### src/rtl/elevator_vga_display.sv
// VGA timing generator and elevator-shaft renderer; all outputs registered on the pixel enable.
// Status inputs are shadowed once per frame at vblank start so a frame is always drawn from one snapshot.
module elevator_vga_display #(
    parameter int COLOR_W    = 4,
    parameter int NUM_FLOORS = 8,
    parameter int CLK_DIV    = 2,
    parameter int H_ACTIVE   = 640,
    parameter int H_FP       = 16,
    parameter int H_SYNC     = 96,
    parameter int H_BP       = 48,
    parameter int V_ACTIVE   = 480,
    parameter int V_FP       = 10,
    parameter int V_SYNC     = 2,
    parameter int V_BP       = 33,
    parameter bit SYNC_POL   = 1'b0,
    parameter int SHAFT_X0   = 256,
    parameter int SHAFT_W    = 128,
    parameter int IND_X0     = 416,
    parameter int IND_W      = 32,
    localparam int FLOOR_W   = $clog2(NUM_FLOORS)
) (
    input  logic                  CLK,
    input  logic                  reset,
    input  logic [1:0]            sim_state,
    input  logic [NUM_FLOORS-1:0] destination,
    input  logic [FLOOR_W-1:0]    car_floor,
    output logic                  hsync,
    output logic                  vsync,
    output logic [COLOR_W-1:0]    R,
    output logic [COLOR_W-1:0]    G,
    output logic [COLOR_W-1:0]    B,
    output logic                  frame_start
);

    localparam int H_TOT = H_ACTIVE + H_FP + H_SYNC + H_BP;
    localparam int V_TOT = V_ACTIVE + V_FP + V_SYNC + V_BP;
    localparam int HW    = $clog2(H_TOT);
    localparam int VW    = $clog2(V_TOT);
    localparam int DW    = (CLK_DIV > 1) ? $clog2(CLK_DIV) : 1;
    localparam int BH    = V_ACTIVE / NUM_FLOORS;
    localparam int REM   = V_ACTIVE % NUM_FLOORS;
    localparam int RW    = (BH > 1) ? $clog2(BH) : 1;

    localparam logic [COLOR_W-1:0] C_FULL = '1;
    localparam logic [COLOR_W-1:0] C_MSB  = COLOR_W'(1) << (COLOR_W - 1);
    localparam logic [COLOR_W-1:0] C_LSB  = COLOR_W'(1);

    logic [DW-1:0]         div_cnt;
    logic                  pix_en;
    logic [HW-1:0]         h_cnt;
    logic [VW-1:0]         v_cnt;
    logic                  h_last;
    logic                  v_last;

    logic                  band_vld;
    logic [FLOOR_W-1:0]    band_cnt;
    logic [RW-1:0]         row_in_band;

    logic [1:0]            sh_state;
    logic [NUM_FLOORS-1:0] sh_dest;
    logic [FLOOR_W-1:0]    sh_car;

    int                    hx;
    int                    vy;
    logic                  active;
    logic                  hs_act;
    logic                  vs_act;
    logic                  in_shaft;
    logic                  in_lamp;
    logic [FLOOR_W-1:0]    floor_idx;
    logic [COLOR_W-1:0]    pr, pg, pb;

    assign pix_en = (div_cnt == DW'(CLK_DIV - 1));
    assign h_last = (h_cnt == HW'(H_TOT - 1));
    assign v_last = (v_cnt == VW'(V_TOT - 1));

    always_ff @(posedge CLK or posedge reset) begin
        if (reset) begin
            div_cnt <= '0;
        end else if (pix_en) begin
            div_cnt <= '0;
        end else begin
            div_cnt <= div_cnt + DW'(1);
        end
    end

    always_ff @(posedge CLK or posedge reset) begin
        if (reset) begin
            h_cnt <= '0;
            v_cnt <= '0;
        end else if (pix_en) begin
            h_cnt <= h_last ? '0 : h_cnt + HW'(1);
            if (h_last) begin
                v_cnt <= v_last ? '0 : v_cnt + VW'(1);
            end
        end
    end

    // Band state always describes the row v_cnt currently holds; it moves with each line wrap.
    always_ff @(posedge CLK or posedge reset) begin
        if (reset) begin
            band_vld    <= (REM == 0);
            band_cnt    <= '0;
            row_in_band <= '0;
        end else if (pix_en && h_last) begin
            if (v_last) begin
                band_vld    <= (REM == 0);
                band_cnt    <= '0;
                row_in_band <= '0;
            end else if (!band_vld) begin
                if (REM != 0 && int'(v_cnt) == REM - 1) begin
                    band_vld    <= 1'b1;
                    band_cnt    <= '0;
                    row_in_band <= '0;
                end
            end else if (row_in_band == RW'(BH - 1)) begin
                row_in_band <= '0;
                if (band_cnt == FLOOR_W'(NUM_FLOORS - 1)) begin
                    band_vld <= 1'b0;
                end else begin
                    band_cnt <= band_cnt + FLOOR_W'(1);
                end
            end else begin
                row_in_band <= row_in_band + RW'(1);
            end
        end
    end

    always_ff @(posedge CLK or posedge reset) begin
        if (reset) begin
            sh_state <= '0;
            sh_dest  <= '0;
            sh_car   <= '0;
        end else if (pix_en && h_cnt == '0 && v_cnt == VW'(V_ACTIVE)) begin
            sh_state <= sim_state;
            sh_dest  <= destination;
            sh_car   <= (int'(car_floor) >= NUM_FLOORS) ? FLOOR_W'(NUM_FLOORS - 1) : car_floor;
        end
    end

    assign hx        = int'(h_cnt);
    assign vy        = int'(v_cnt);
    assign active    = (hx < H_ACTIVE) && (vy < V_ACTIVE);
    assign hs_act    = (hx >= H_ACTIVE + H_FP) && (hx < H_ACTIVE + H_FP + H_SYNC);
    assign vs_act    = (vy >= V_ACTIVE + V_FP) && (vy < V_ACTIVE + V_FP + V_SYNC);
    assign in_shaft  = (hx >= SHAFT_X0) && (hx < SHAFT_X0 + SHAFT_W);
    assign in_lamp   = (hx >= IND_X0) && (hx < IND_X0 + IND_W);
    // Band 0 is the top of the screen, i.e. the highest floor.
    assign floor_idx = FLOOR_W'(NUM_FLOORS - 1) - band_cnt;

    always_comb begin
        pr = '0;
        pg = '0;
        pb = '0;
        if (active && band_vld) begin
            if (row_in_band == '0) begin
                pr = C_MSB;
                pg = C_MSB;
                pb = C_MSB;
            end else if (in_shaft && floor_idx == sh_car) begin
                case (sh_state)
                    2'd0: begin
                        pr = C_FULL;
                        pg = C_FULL;
                        pb = C_FULL;
                    end
                    2'd1:    pg = C_FULL;
                    2'd2:    pb = C_FULL;
                    default: pr = C_FULL;
                endcase
            end else if (in_shaft) begin
                pr = C_LSB;
                pg = C_LSB;
                pb = C_LSB;
            end else if (in_lamp && sh_dest[floor_idx]) begin
                pr = C_FULL;
                pg = C_FULL;
            end
        end
    end

    always_ff @(posedge CLK or posedge reset) begin
        if (reset) begin
            R           <= '0;
            G           <= '0;
            B           <= '0;
            hsync       <= ~SYNC_POL;
            vsync       <= ~SYNC_POL;
            frame_start <= 1'b0;
        end else begin
            frame_start <= pix_en && h_last && v_last;
            if (pix_en) begin
                R     <= pr;
                G     <= pg;
                B     <= pb;
                hsync <= SYNC_POL ? hs_act : ~hs_act;
                vsync <= SYNC_POL ? vs_act : ~vs_act;
            end
        end
    end

endmodule

### config.mk
export PLATFORM = asap7
export DESIGN_NAME = elevator_vga_display
export DESIGN_NICKNAME = d
export VERILOG_FILES = /design/src/rtl/elevator_vga_display.sv
export SDC_FILE = /design/constraint.sdc
export NUM_CORES = 1
export LEC_CHECK = 0
export ABC_AREA = 1
export BUFFER_PORTS_ARGS = -buffer_cell BUFx2_ASAP7_75t_R
export CORE_UTILIZATION = 65
export CORNER = TC
export DETAILED_ROUTE_END_ITERATION = 7
export PLACE_DENSITY = 0.86
export SLEW_MARGIN = 40
export SYNTH_ARGS = -nofsm -noshare
export SYNTH_HDL_FRONTEND = slang
export SYNTH_SLANG_ARGS = --single-unit
### constraint.sdc
# times in ps, capacitances in fF
create_clock -name CLK -period 630 [get_ports CLK]
set_input_delay 94.5 -clock CLK [delete_from_list [all_inputs] [get_ports CLK]]
set_output_delay 94.5 -clock CLK [all_outputs]
set_load 2 [all_outputs]
==> metrics.log, run 1 <==
INFO  metric max_slew_vio_count = 0
INFO  metric crit_start_category = flip-flop
INFO  metric cts_buffers = 5
INFO  metric num_antenna_cells = 0
INFO  metric core = 76.5 um2
INFO  metric synth_largest_type_area_fraction = 0.413
INFO  metric ys_dominant_reg_cell = DFFASRHQNx1_ASAP7_75t_R
INFO  metric routed_wire_length_per_instance = 1.53 um
INFO  metric clock_sink_count = 56
INFO  metric critPathArrivalTime = 384 ps
INFO  metric clock-skew-final = 8.68 ps
INFO  metric yosysTopAreaCell = DFFASRHQNx1_ASAP7_75t_R
INFO  metric worstPathCellList = BUFx4f -> INVx8 -> AND4x1 -> AND4x1 -> BUFx4f -> BUFx6f -> NAND3x1 -> NAND2x1
INFO  metric gp_congestion = 0.582
INFO  metric syn_area_per_cell = 0.139 um2
INFO  metric crit_path_max_incr_delay = 95 ps
INFO  metric chipHeight = 10.9 um
INFO  metric cp_data_required_time = 672 ps
INFO  metric pin_count = 30
INFO  metric timing_worst_setup_path_type = flip-flop to flip-flop
INFO  metric drt_drc_violations_left = 0
INFO  metric detailroute.via_count = 3226
INFO  metric cp-end-kind = flip-flop
INFO  metric synthToLayoutAreaGrowth = 14.0%
INFO  metric cp_top_family = buffers and inverters
INFO  metric cts_resized = 0
INFO  metric static-leakage-power = 48.7 nW
INFO  metric synth-seq-cells = 56
INFO  metric max-cap-violations = 0
INFO  metric synth.top_cells.by_count = DFFASRHQNx1_ASAP7_75t_R, INVx1_ASAP7_75t_R, NAND2x1_ASAP7_75t_R, NOR2x1_ASAP7_75t_R, AO21x1_ASAP7_75t_R
INFO  metric fmaxAchievable = 2930 MHz
INFO  metric fin_nets = 472
INFO  metric tritoncts = done
INFO  metric cts_setup_buffers = 0
INFO  metric worst-slew-pin-transition = 118 ps
INFO  metric final_period_minus_worst_setup_slack = 342 ps
INFO  metric floorplan.initialDensity = 0.671
INFO  metric synthesis.instances = 369
INFO  metric ys_async_sr_fraction = 1.00
INFO  metric cp_max_fo = 9
INFO  metric placementRows = 32
INFO  metric maximum_number_of_pins_on_one_net_before_global_route_repair = 33
INFO  metric worst_hold_slack = 46.5 ps
INFO  metric yosysSeqAreaShare = 0.413
INFO  metric final_layout_size_suffix_gt1_frac = 0.234
INFO  metric timing.final.ws_setup = 288 ps
INFO  metric ir_worst_vdd = 0.855 mV
INFO  metric grt_pass1_vias = 3074
INFO  metric run_status = finished, final reports clean
INFO  metric final_cell_area = 58.6 um2
INFO  metric detail_route.vias_per_cell = 6.18
INFO  metric drt_iter0_drc = 77
INFO  metric fin_tns_setup = 0 ps
INFO  metric h_tree_depth = 2
INFO  metric drt_wl_total = 797 um
INFO  metric hold_class = input port to flip-flop
INFO  metric critPathSlowestCell = DFFASRHQNx1_ASAP7_75t_R
INFO  metric grt_first_pass_wirelength = 1.38 mm
INFO  metric die_width = 10.9 um
INFO  metric worstSkewPairLatency = 61 ps
INFO  metric final_ant_viol_nets = 0
INFO  metric cts_hold_buffers = 0
INFO  metric cts.reportedPaths.clkPinSlew = 53 ps
INFO  metric place_ws = 260 ps
INFO  metric cts_max_path_buffers = 2
INFO  metric top_cells_by_area_synth = DFFASRHQNx1_ASAP7_75t_R, NAND2x1_ASAP7_75t_R, NAND3x1_ASAP7_75t_R
INFO  metric hold_fails_final_rpt = 0
INFO  metric total_standard_cell_area_after_synthesis = 51.4 um2
INFO  metric placed_cells_incl_taps = 512
INFO  metric yosysWarningCount = 1
INFO  metric setup-violations-final = 0
INFO  metric finish.cell_count_without_fillers = 522
INFO  metric synth_cell_type_count = 33
INFO  metric yosys.cell_count.top_type = DFFASRHQNx1_ASAP7_75t_R
INFO  metric detail_route.first_pass.iterations = 4
INFO  metric dp.final_hpwl = 653 um
INFO  metric timing.final.crit_share = 0.542
INFO  metric timing.critical_path.buf_inv = 4
INFO  metric port_buffers = 29
INFO  metric cts-root-buf = BUFx2_ASAP7_75t_R
INFO  metric detailed_place.area = 57.7 um2
INFO  metric grt_overflow = 0
INFO  metric cellPowerDensity = 2010 mW/mm2
INFO  metric floorplan.die_area = 119 um2
INFO  metric grt_setup_unrepaired = false
INFO  metric grt_util_all_layers = 0.0864
INFO  metric slew-limit-headroom = 0.633
flip-flops by register name, summed over array words and instances, names as in the netlist:
register / flops
G: 3
hsync: 1
sh_dest: 8
R: 3
row_in_band: 6
sh_car: 3
div_cnt: 1
v_cnt: 10
h_cnt: 10
band_cnt: 3
sh_state: 2
frame_start: 1
vsync: 1
B: 3
band_vld: 1
area by class of cell:
type                       count  area [um2]
inverter                      56        2.58
clock inverter                 1       0.102
timing repair buffer          39        3.37
sequential                    56        21.2
tap                           64        1.87
fill                         409        17.9
tie                           56        2.45
multi-input combinational    243        26.5
clock buffer                   7       0.510
worst reg2reg max path, stage delays in order, from the launching register on:
cell and delay, ps:
DFFASRHQNx1_ASAP7_75t_R 95, BUFx4f_ASAP7_75t_R 40, INVx8_ASAP7_75t_R 15, AND4x1_ASAP7_75t_R 31
AND4x1_ASAP7_75t_R 54, BUFx4f_ASAP7_75t_R 38, BUFx6f_ASAP7_75t_R 26, NAND3x1_ASAP7_75t_R 12
NAND2x1_ASAP7_75t_R 14
path summary, 6_finish.rpt:
| kind | start | to | slack, ps | cells past startpoint |
|---|---|---|---|---|
| min reg2reg | B[2] | B[2] | 56 | 1 |
| min in group asynchronous | reset | h_cnt[7] | 52 | 2 |
| max reg2reg | div_cnt | sh_car[0] | 288 | 8 |
| max in group asynchronous | reset | sh_state[1] | 471 | 3 |
| max | div_cnt | sh_car[0] | 288 | 8 |
| min | destination[5] | sh_dest[5] | 46 | 3 |
cell families (layout without fill, tap and decap cells):
group / count (synthesis) / in the layout / synth area share
XOR/XNOR: 16 / 16 / 0.0502
other: 1 / 56 / 0.000852
AO/OA/AOI/OAI: 66 / 66 / 0.135
AND/OR/NAND/NOR: 161 / 161 / 0.330
buffers and inverters: 69 / 103 / 0.0707
flip-flops: 56 / 56 / 0.413
metrics by stage:
step,total power [mW],utilization
2_1_floorplan,0.0733,-
3_3_place_gp,0.0756,0.742
3_5_place_dp,0.0756,0.754
4_1_cts,0.118,0.762
5_1_grt,0.121,0.765
6_report,0.118,0.765
power breakdown:
group	switching, mW	total [mW]	internal [mW]	leakage (nW)
logic	0.00527	0.00660	0.00130	39.0
registers	0	0.0664	0.0664	9.08
clock network	0.0325	0.0449	0.0123	0.605
routing by layer:
metal / vias to the layer above / routed length, um / global-route usage
M1: 1284 / - / -
M2: 1780 / 297 / 0.201
M3: 151 / 417 / 0.181
M4: 11 / 71 / 0.0214
M5: 0 / 11 / 0.0163
M6: 0 / 0 / 0
M7: - / 0 / 0
placed cells by master (no fill, tap or decap), types with 5 or more instances in the layout:
cell type                instances
DFFASRHQNx1_ASAP7_75t_R         56
TIEHIx1_ASAP7_75t_R             56
INVx1_ASAP7_75t_R               53
NAND2x1_ASAP7_75t_R             41
BUFx2_ASAP7_75t_R               36
NOR2x1_ASAP7_75t_R              31
AO21x1_ASAP7_75t_R              28
AND2x2_ASAP7_75t_R              25
OAI21x1_ASAP7_75t_R             21
NAND3x1_ASAP7_75t_R             20
XOR2x2_ASAP7_75t_R              14
AND3x1_ASAP7_75t_R              13
AOI21x1_ASAP7_75t_R             11
OR3x1_ASAP7_75t_R                6
NOR3x1_ASAP7_75t_R               6
AND4x1_ASAP7_75t_R               5
NOR2x2_ASAP7_75t_R               5
BUFx6f_ASAP7_75t_R               5
(Power assumes the default switching activity.)
==> run 2, diff against run 1 <==
ABC_AREA = 0   (was 1)
CORE_UTILIZATION = 54   (was 65)
PLACE_DENSITY = 0.77   (was 0.86)
clock period = 292 ps   (was 630 ps; I/O delays follow)
==> metrics.log, run 2 <==
INFO  metric run_status = finished, violations left (was finished, final reports clean)
INFO  metric failing_checks = negative setup slack
INFO  metric cts-root-buf = BUFx2_ASAP7_75t_R (unchanged)
INFO  metric final_ant_viol_nets = 0 (unchanged)
INFO  metric placed_cells_incl_taps = 464 (was 512)
INFO  metric synth.top_cells.by_count = DFFASRHQNx1_ASAP7_75t_R, INVx1_ASAP7_75t_R, AO21x1_ASAP7_75t_R, OA21x2_ASAP7_75t_R, NAND2x1_ASAP7_75t_R (was DFFASRHQNx1_ASAP7_75t_R, INVx1_ASAP7_75t_R, NAND2x1_ASAP7_75t_R, NOR2x1_ASAP7_75t_R, AO21x1_ASAP7_75t_R)
INFO  metric detail_route.vias_per_cell = 6.19 (was 6.18)
INFO  metric grt_pass1_vias = 2919 (was 3074)
INFO  metric netSwitchingFraction = 0.359 (was 0.321)
INFO  metric cp_data_required_time = 339 ps (was 672 ps)
INFO  metric ys_dominant_reg_cell = DFFASRHQNx1_ASAP7_75t_R (unchanged)
INFO  metric place_ws = -17.7 ps (was 260 ps)
INFO  metric power.switching = 87.4 uW (was 37.8 uW)
INFO  metric gp_congestion = 0.565 (was 0.582)
INFO  metric cts_buffers = 5 (unchanged)
INFO  metric synth-seq-cells = 56 (unchanged)
INFO  metric total_standard_cell_area_after_synthesis = 42.7 um2 (was 51.4 um2)
INFO  metric final_cell_area = 56.9 um2 (was 58.6 um2)
INFO  metric grt_util_all_layers = 0.0846 (was 0.0864)
INFO  metric timing.final.crit_share = 1.08 (was 0.542)
INFO  metric worst-slew-pin-transition = 106 ps (was 118 ps)
INFO  metric min-delay-start = destination[7] (was destination[5])
INFO  metric setup-violations-final = 16 (was 0)
INFO  metric grt_overflow = 0 (unchanged)
INFO  metric drt_wl_total = 807 um (was 797 um)
INFO  metric fin_nets = 458 (was 472)
INFO  metric placementRows = 32 (unchanged)
INFO  metric h_tree_depth = 2 (unchanged)
INFO  metric synthToLayoutAreaGrowth = 33.1% (was 14.0%)
INFO  metric die_width = 10.9 um (about the same)
INFO  metric p_int = 156 uW (was 80.0 uW)
INFO  metric port_buffers = 29 (unchanged)
INFO  metric clock-skew-final = 8.20 ps (was 8.68 ps)
INFO  metric r2r-end = v_cnt[7] (was sh_car[0])
INFO  metric num_antenna_cells = 0 (unchanged)
INFO  metric drt_iter0_drc = 79 (was 77)
INFO  metric cts.reportedPaths.clkPinSlew = 55 ps (was 53 ps)
INFO  metric detailed_place.area = 52.4 um2 (was 57.7 um2)
INFO  metric tritoncts = done (unchanged)
INFO  metric maximum_number_of_pins_on_one_net_before_global_route_repair = 25 (was 33)
INFO  metric hold_class = input port to flip-flop (unchanged)
INFO  metric most-common-layout-cells = DFFASRHQNx1_ASAP7_75t_R, TIEHIx1_ASAP7_75t_R, BUFx3_ASAP7_75t_R, BUFx2_ASAP7_75t_R, INVx1_ASAP7_75t_R (was DFFASRHQNx1_ASAP7_75t_R, TIEHIx1_ASAP7_75t_R, INVx1_ASAP7_75t_R, NAND2x1_ASAP7_75t_R, BUFx2_ASAP7_75t_R)
INFO  metric hold_end = sh_dest[7] (was sh_dest[5])
INFO  metric worstSkewPairLatency = 62 ps (was 61 ps)
INFO  metric grt_first_pass_wirelength = 1.32 mm (was 1.38 mm)
INFO  metric slew-limit-headroom = 0.667 (was 0.633)
INFO  metric yosysWarningCount = 1 (unchanged)
INFO  metric power.share.combinational = 0.071 (was 0.056)
INFO  metric synth_largest_type_area_fraction = 0.497 (was 0.413)
INFO  metric core = 76.5 um2 (unchanged)
INFO  metric hold_fails_final_rpt = 0 (unchanged)
INFO  metric final_layout_size_suffix_gt1_frac = 0.446 (was 0.234)
INFO  metric pin_count = 30 (unchanged)
INFO  metric synthesis.instances = 284 (was 369)
INFO  metric cts_max_path_buffers = 2 (unchanged)
INFO  metric length_in_cells_of_the_worst_reg_to_reg_path = 6 (was 8)
INFO  metric hold-path-cell-count = 3 (unchanged)
INFO  metric synth_cell_type_count = 28 (was 33)
INFO  metric critPathArrivalTime = 361 ps (was 384 ps)
INFO  metric yosys.cell_count.top_type = DFFASRHQNx1_ASAP7_75t_R (unchanged)
INFO  metric cp_max_fo = 6 (was 9)
INFO  metric floorplan.initialDensity = 0.558 (was 0.671)
INFO  metric routed_wire_length_per_instance = 1.59 um (was 1.53 um)
INFO  metric finish.cell_count_without_fillers = 508 (was 522)
INFO  metric cp-end-kind = flip-flop (unchanged)
INFO  metric top_cells_by_area_synth = DFFASRHQNx1_ASAP7_75t_R, AO21x1_ASAP7_75t_R, XOR2x2_ASAP7_75t_R (was DFFASRHQNx1_ASAP7_75t_R, NAND2x1_ASAP7_75t_R, NAND3x1_ASAP7_75t_R)
INFO  metric worst-r2r-setup-slack = -22 ps (was 288 ps)
INFO  metric dp.final_hpwl = 597 um (was 653 um)
INFO  metric detailroute.via_count = 3145 (was 3226)
INFO  metric max-cap-violations = 0 (unchanged)
INFO  metric layout_utilization = 0.743 (was 0.765)
INFO  metric ir_worst_vdd = 2.37 mV (was 0.855 mV)
INFO  metric grt_setup_unrepaired = true (was false)
INFO  metric crit-reg2reg-launch = div_cnt (unchanged)
INFO  metric share_clk_of_total_power = 0.409 (was 0.381)
INFO  metric detail_route.first_pass.iterations = 3 (was 4)
INFO  metric clock_sink_count = 56 (unchanged)
INFO  metric regs_by_ff_count = h_cnt: 10 flops, v_cnt: 10 flops, sh_dest: 8 flops (unchanged)
INFO  metric ys_async_sr_fraction = 1.00 (unchanged)
INFO  metric timing.final.ws_setup = -22.0 ps (was 288 ps)
INFO  metric drt_drc_violations_left = 0 (unchanged)
INFO  metric static-leakage-power = 54.7 nW (was 48.7 nW)
INFO  metric cellPowerDensity = 4280 mW/mm2 (was 2010 mW/mm2)
INFO  metric floorplan.die_area = 119 um2 (about the same)
INFO  metric final_period_minus_worst_setup_slack = 314 ps (was 342 ps)
INFO  metric syn_area_per_cell = 0.150 um2 (was 0.139 um2)
INFO  metric chipHeight = 10.9 um (about the same)
INFO  metric max_slew_vio_count = 0 (unchanged)
INFO  metric yosysSeqAreaShare = 0.497 (was 0.413)
INFO  metric power.share.sequential = 0.521 (was 0.563)
INFO  metric fmaxAchievable = 3180 MHz (was 2930 MHz)
INFO  metric timing_worst_setup_path_type = flip-flop to flip-flop (unchanged)
INFO  metric yosysTopAreaCell = DFFASRHQNx1_ASAP7_75t_R (unchanged)
INFO  metric crit_start_category = flip-flop (unchanged)
## run 2: cell types whose count changed after synthesis, moves of 7 or more
cell and change:
NOR2x1_ASAP7_75t_R -25, NAND2x1_ASAP7_75t_R -24, NAND3x1_ASAP7_75t_R -19, INVx1_ASAP7_75t_R -17, OA21x2_ASAP7_75t_R +15, OAI21x1_ASAP7_75t_R -14, AND2x2_ASAP7_75t_R -11, OR4x1_ASAP7_75t_R +10
AOI21x1_ASAP7_75t_R -8, XNOR2x2_ASAP7_75t_R +8, OA211x2_ASAP7_75t_R +7, OR3x1_ASAP7_75t_R +7
## run 2: timing repair
action	4_1_cts	5_1_grt
endpoints found under the setup margin	24	34
setup buffers	7	17
gates resized for setup	8	12
gates cloned	1	0
pin swaps	14	16
hold buffers	14	0
hold endpoints to repair	31	0
## run 2: kinds of logic after synthesis
kind of cell / after synthesis / synth area share
flip-flops: 56 / 0.497
AND/OR/NAND/NOR: 92 / 0.208
other: 1 / 0.00102
XOR/XNOR: 21 / 0.0788
AO/OA/AOI/OAI: 66 / 0.157
buffers and inverters: 48 / 0.0584
## run 2: worst max-delay path, stage by stage, from the launching register on
cell and delay (ps):
DFFASRHQNx1_ASAP7_75t_R 72, OR5x1_ASAP7_75t_R 55, OR2x6_ASAP7_75t_R 30, OR2x6_ASAP7_75t_R 28, OR5x1_ASAP7_75t_R 42, OR4x1_ASAP7_75t_R 37
XOR2x2_ASAP7_75t_R 35
## run 2: cell type report
class | count | area, um2
repair buffers | 108 | 9.43
tie cells | 56 | 2.45
multi-input cells | 179 | 19.6
clock buffers | 5 | 0.365
flip-flops and latches | 56 | 21.2
well taps | 64 | 1.87
clock inverters | 3 | 0.277
inverters | 37 | 1.66
fillers | 361 | 19.7
## run 2: how the worst max path moves through the flow
stage,startpoint,to,slack (ps),depth (start not counted)
floorplan,div_cnt,v_cnt[8],-34,6
global placement,h_cnt[2],v_cnt[7],-14,6
detailed placement,h_cnt[2],v_cnt[7],-18,6
CTS,h_cnt[2],v_cnt[7],-26,6
global route,div_cnt,v_cnt[7],-30,6
finish,div_cnt,v_cnt[7],-22,6
## run 2: power groups by stage
stage / registers, mW / logic (mW) / clock network, mW
floorplan: 0.132 / 0.00862 / 0
global placement: 0.132 / 0.0136 / 0
detailed placement: 0.132 / 0.0137 / 0
CTS: 0.127 / 0.0168 / 0.101
global route: 0.127 / 0.0183 / 0.106
finish: 0.127 / 0.0172 / 0.0995
## run 2: metal layers
| layer | track usage | up-vias | part of all wire | wire length (um) |
|---|---|---|---|---|
| M6 | 0 | 0 | 0 | 0 |
| M5 | 0.0205 | 0 | 0.026 | 21 |
| M2 | 0.180 | 1723 | 0.33 | 269 |
| M3 | 0.186 | 177 | 0.56 | 448 |
| M7 | 0 | - | 0 | 0 |
| M4 | 0.0231 | 21 | 0.086 | 69 |
| M1 | - | 1224 | - | - |
## run 2: stage by stage
| stage | power [mW] | hold WS (ps) | TNS (ps) |
|---|---|---|---|
| CTS | 0.244 | 8.57 | -177 |
| floorplan | 0.141 | 54.5 | -200 |
| global placement | 0.146 | 67.9 | -20.4 |
| detailed placement | 0.146 | 69.1 | -30.5 |
| global route | 0.251 | 5.10 | -313 |
| finish | 0.243 | 8.90 | -194 |
==> run 3, diff against run 2 <==
CELL_PAD_IN_SITES_DETAIL_PLACEMENT = 0   (was not set)
CELL_PAD_IN_SITES_GLOBAL_PLACEMENT = 1   (was not set)
CORE_UTILIZATION = 44   (was 54)
==> metrics.log, run 3 (synthesis results as in run 2) <==
INFO  metric hold_class = input port to flip-flop (unchanged)
INFO  metric timing_worst_setup_path_type = flip-flop to flip-flop (unchanged)
INFO  metric dp.final_hpwl = 599 um (was 597 um)
INFO  metric floorplan.die_area = 140 um2 (was 119 um2)
INFO  metric ir_worst_vdd = 2.21 mV (was 2.37 mV)
INFO  metric fmaxAchievable = 3160 MHz (was 3180 MHz)
INFO  metric h_tree_depth = 2 (unchanged)
INFO  metric cts_max_path_buffers = 2 (unchanged)
INFO  metric route.m4.wl = 57 um (was 69 um)
INFO  metric tritoncts = done (unchanged)
INFO  metric gp_congestion = 0.540 (was 0.565)
INFO  metric cts_buffers = 5 (unchanged)
INFO  metric cts-root-buf = BUFx2_ASAP7_75t_R (unchanged)
INFO  metric num-fill-cells = 517 (was 361)
INFO  metric grt_overflow = 0 (unchanged)
INFO  metric cellPowerDensity = 4310 mW/mm2 (was 4280 mW/mm2)
INFO  metric worst-slew-pin-transition = 127 ps (was 106 ps)
INFO  metric drt_wl_total = 799 um (was 807 um)
INFO  metric timing.final.crit_share = 1.08 (about the same)
INFO  metric top_layer_used = M5 (unchanged)
INFO  metric final_period_minus_worst_setup_slack = 317 ps (was 314 ps)
INFO  metric detail_route.vias_per_cell = 5.92 (was 6.19)
INFO  metric max_slew_vio_count = 0 (unchanged)
INFO  metric worstSkewPairLatency = 60 ps (was 62 ps)
INFO  metric port_buffers = 29 (unchanged)
INFO  metric num_antenna_cells = 0 (unchanged)
INFO  metric pin_count = 30 (unchanged)
INFO  metric drt_iter0_drc = 50 (was 79)
INFO  metric maximum_number_of_pins_on_one_net_before_global_route_repair = 28 (was 25)
INFO  metric seqCellArea = 21.2 um2 (unchanged)
INFO  metric final_layout_size_suffix_gt1_frac = 0.438 (was 0.446)
INFO  metric max-cap-violations = 0 (unchanged)
INFO  metric die_width = 11.9 um (was 10.9 um)
INFO  metric fin_nets = 452 (was 458)
INFO  metric clock-skew-final = 7.03 ps (was 8.20 ps)
INFO  metric setup-violations-final = 17 (was 16)
INFO  metric routed_wire_length_per_instance = 1.57 um (was 1.59 um)
INFO  metric cp_max_fo = 6 (unchanged)
INFO  metric grt_first_pass_wirelength = 1.33 mm (was 1.32 mm)
INFO  metric critPathArrivalTime = 363 ps (was 361 ps)
INFO  metric cts.reportedPaths.clkPinSlew = 54 ps (was 55 ps)
INFO  metric clock_sink_count = 56 (unchanged)
INFO  metric detail_route.first_pass.iterations = 3 (unchanged)
INFO  metric timing.final.ws_setup = -24.6 ps (was -22.0 ps)
INFO  metric run_status = finished, violations left (unchanged)
INFO  metric routed-wl-m3 = 404 um (was 448 um)
INFO  metric detailed_place.area = 52.7 um2 (was 52.4 um2)
INFO  metric layout_utilization = 0.595 (was 0.743)
INFO  metric hold_fails_final_rpt = 0 (unchanged)
INFO  metric crit_start_category = flip-flop (unchanged)
INFO  metric cp-end-kind = flip-flop (unchanged)
INFO  metric chipHeight = 11.9 um (was 10.9 um)
INFO  metric drt_drc_violations_left = 0 (unchanged)
INFO  metric static-leakage-power = 53.8 nW (was 54.7 nW)
INFO  metric placementRows = 36 (was 32)
INFO  metric detailroute.via_count = 3021 (was 3145)
INFO  metric regs_by_ff_count = h_cnt: 10 flops, v_cnt: 10 flops, sh_dest: 8 flops (unchanged)
INFO  metric grt_setup_unrepaired = true (unchanged)
INFO  metric floorplan.initialDensity = 0.450 (was 0.558)
INFO  metric final_cell_area = 56.6 um2 (was 56.9 um2)
INFO  metric cp_data_required_time = 338 ps (was 339 ps)
INFO  metric multi_input_gate_area_in_the_final_layout = 19.5 um2 (was 19.6 um2)
INFO  metric core = 95.0 um2 (was 76.5 um2)
INFO  metric m2_length = 317 um (was 269 um)
INFO  metric grt_util_all_layers = 0.0731 (was 0.0846)
INFO  metric failing_checks = negative setup slack (unchanged)
INFO  metric grt_pass1_vias = 2901 (was 2919)
INFO  metric synthToLayoutAreaGrowth = 32.4% (was 33.1%)
INFO  metric final_ant_viol_nets = 0 (unchanged)
INFO  metric most-common-layout-cells = DFFASRHQNx1_ASAP7_75t_R, TIEHIx1_ASAP7_75t_R, BUFx2_ASAP7_75t_R, BUFx3_ASAP7_75t_R, INVx1_ASAP7_75t_R (was DFFASRHQNx1_ASAP7_75t_R, TIEHIx1_ASAP7_75t_R, BUFx3_ASAP7_75t_R, BUFx2_ASAP7_75t_R, INVx1_ASAP7_75t_R)
INFO  metric slew-limit-headroom = 0.602 (was 0.667)
==> run 3: changes by cell type in the layout (fill, tap and decap cells not counted), moves of 2 or more <==
cell and change:
BUFx3_ASAP7_75t_R -9, BUFx6f_ASAP7_75t_R +5, NAND2x1_ASAP7_75t_R -2, NAND2x2_ASAP7_75t_R +2
==> run 3: timing repair <==
| item | 4_1_cts | 5_1_grt |
|---|---|---|
| setup buffers | 8 | 6 |
| cloned | 1 | 0 |
| hold buffers | 13 | 1 |
| gates resized for setup | 9 | 14 |
| hold endpoints to repair | 13 | 7 |
| endpoints found under the setup margin | 30 | 30 |
| pin swaps | 24 | 21 |
==> run 3: metrics by stage <==
step	setup slack, ps	hold slack (ps)	std cells	total power [mW]	TNS [ps]
2_1_floorplan	-33.7	54.5	339	0.141	-200
3_3_place_gp	-21.6	68.4	474	0.146	-101
3_5_place_dp	-24.2	69.1	474	0.146	-136
4_1_cts	-28.2	0.974	504	0.245	-212
5_1_grt	-31.1	5.74	510	0.253	-376
6_report	-24.6	10.9	510	0.244	-210
==> run 3: worst max-delay path, cell delays in order, from the launching register on <==
cell	delay, ps
DFFASRHQNx1_ASAP7_75t_R	70
OR5x1_ASAP7_75t_R	58
OR2x6_ASAP7_75t_R	30
OR2x6_ASAP7_75t_R	30
OR5x1_ASAP7_75t_R	43
OR4x1_ASAP7_75t_R	37
XOR2x2_ASAP7_75t_R	34
==> run 3: metal layers <==
metal | track usage | vias to the layer above
M7 | 0 | -
M6 | 0 | 0
M5 | 0.0148 | 0
M4 | 0.0177 | 20
M3 | 0.152 | 125
M2 | 0.172 | 1664
M1 | - | 1212
==> run 3: final timing paths <==
path                          endpoint         start  slack [ps]  cells after the start
setup reg to reg              v_cnt[7]      h_cnt[2]         -25                      6
hold reg to reg                   B[3]          B[3]          66                      2
setup / recovery              v_cnt[7]      h_cnt[2]         -25                      6
min in group asynchronous         R[0]         reset          18                      3
hold / removal             sh_state[0]  sim_state[0]          11                      3
max in group asynchronous  band_cnt[0]         reset         177                      4
==> run 3: area by class of cell <==
class	instances	area share
Tap cell	72	0.0371
Clock inverter	2	0.00335
Inverter	37	0.0291
Multi-Input combinational cell	179	0.345
Timing Repair Buffer	102	0.159
Tie cell	56	0.0433
Clock buffer	6	0.00773
Sequential cell	56	0.375
==> run 3: report_power, final <==
| group | internal [mW] | switching (mW) | total (mW) |
|---|---|---|---|
| combinational | 0.00561 | 0.0114 | 0.0171 |
| sequential | 0.127 | 0 | 0.127 |
| clock | 0.0251 | 0.0748 | 0.100 |
| total | 0.157 | 0.0862 | 0.244 |
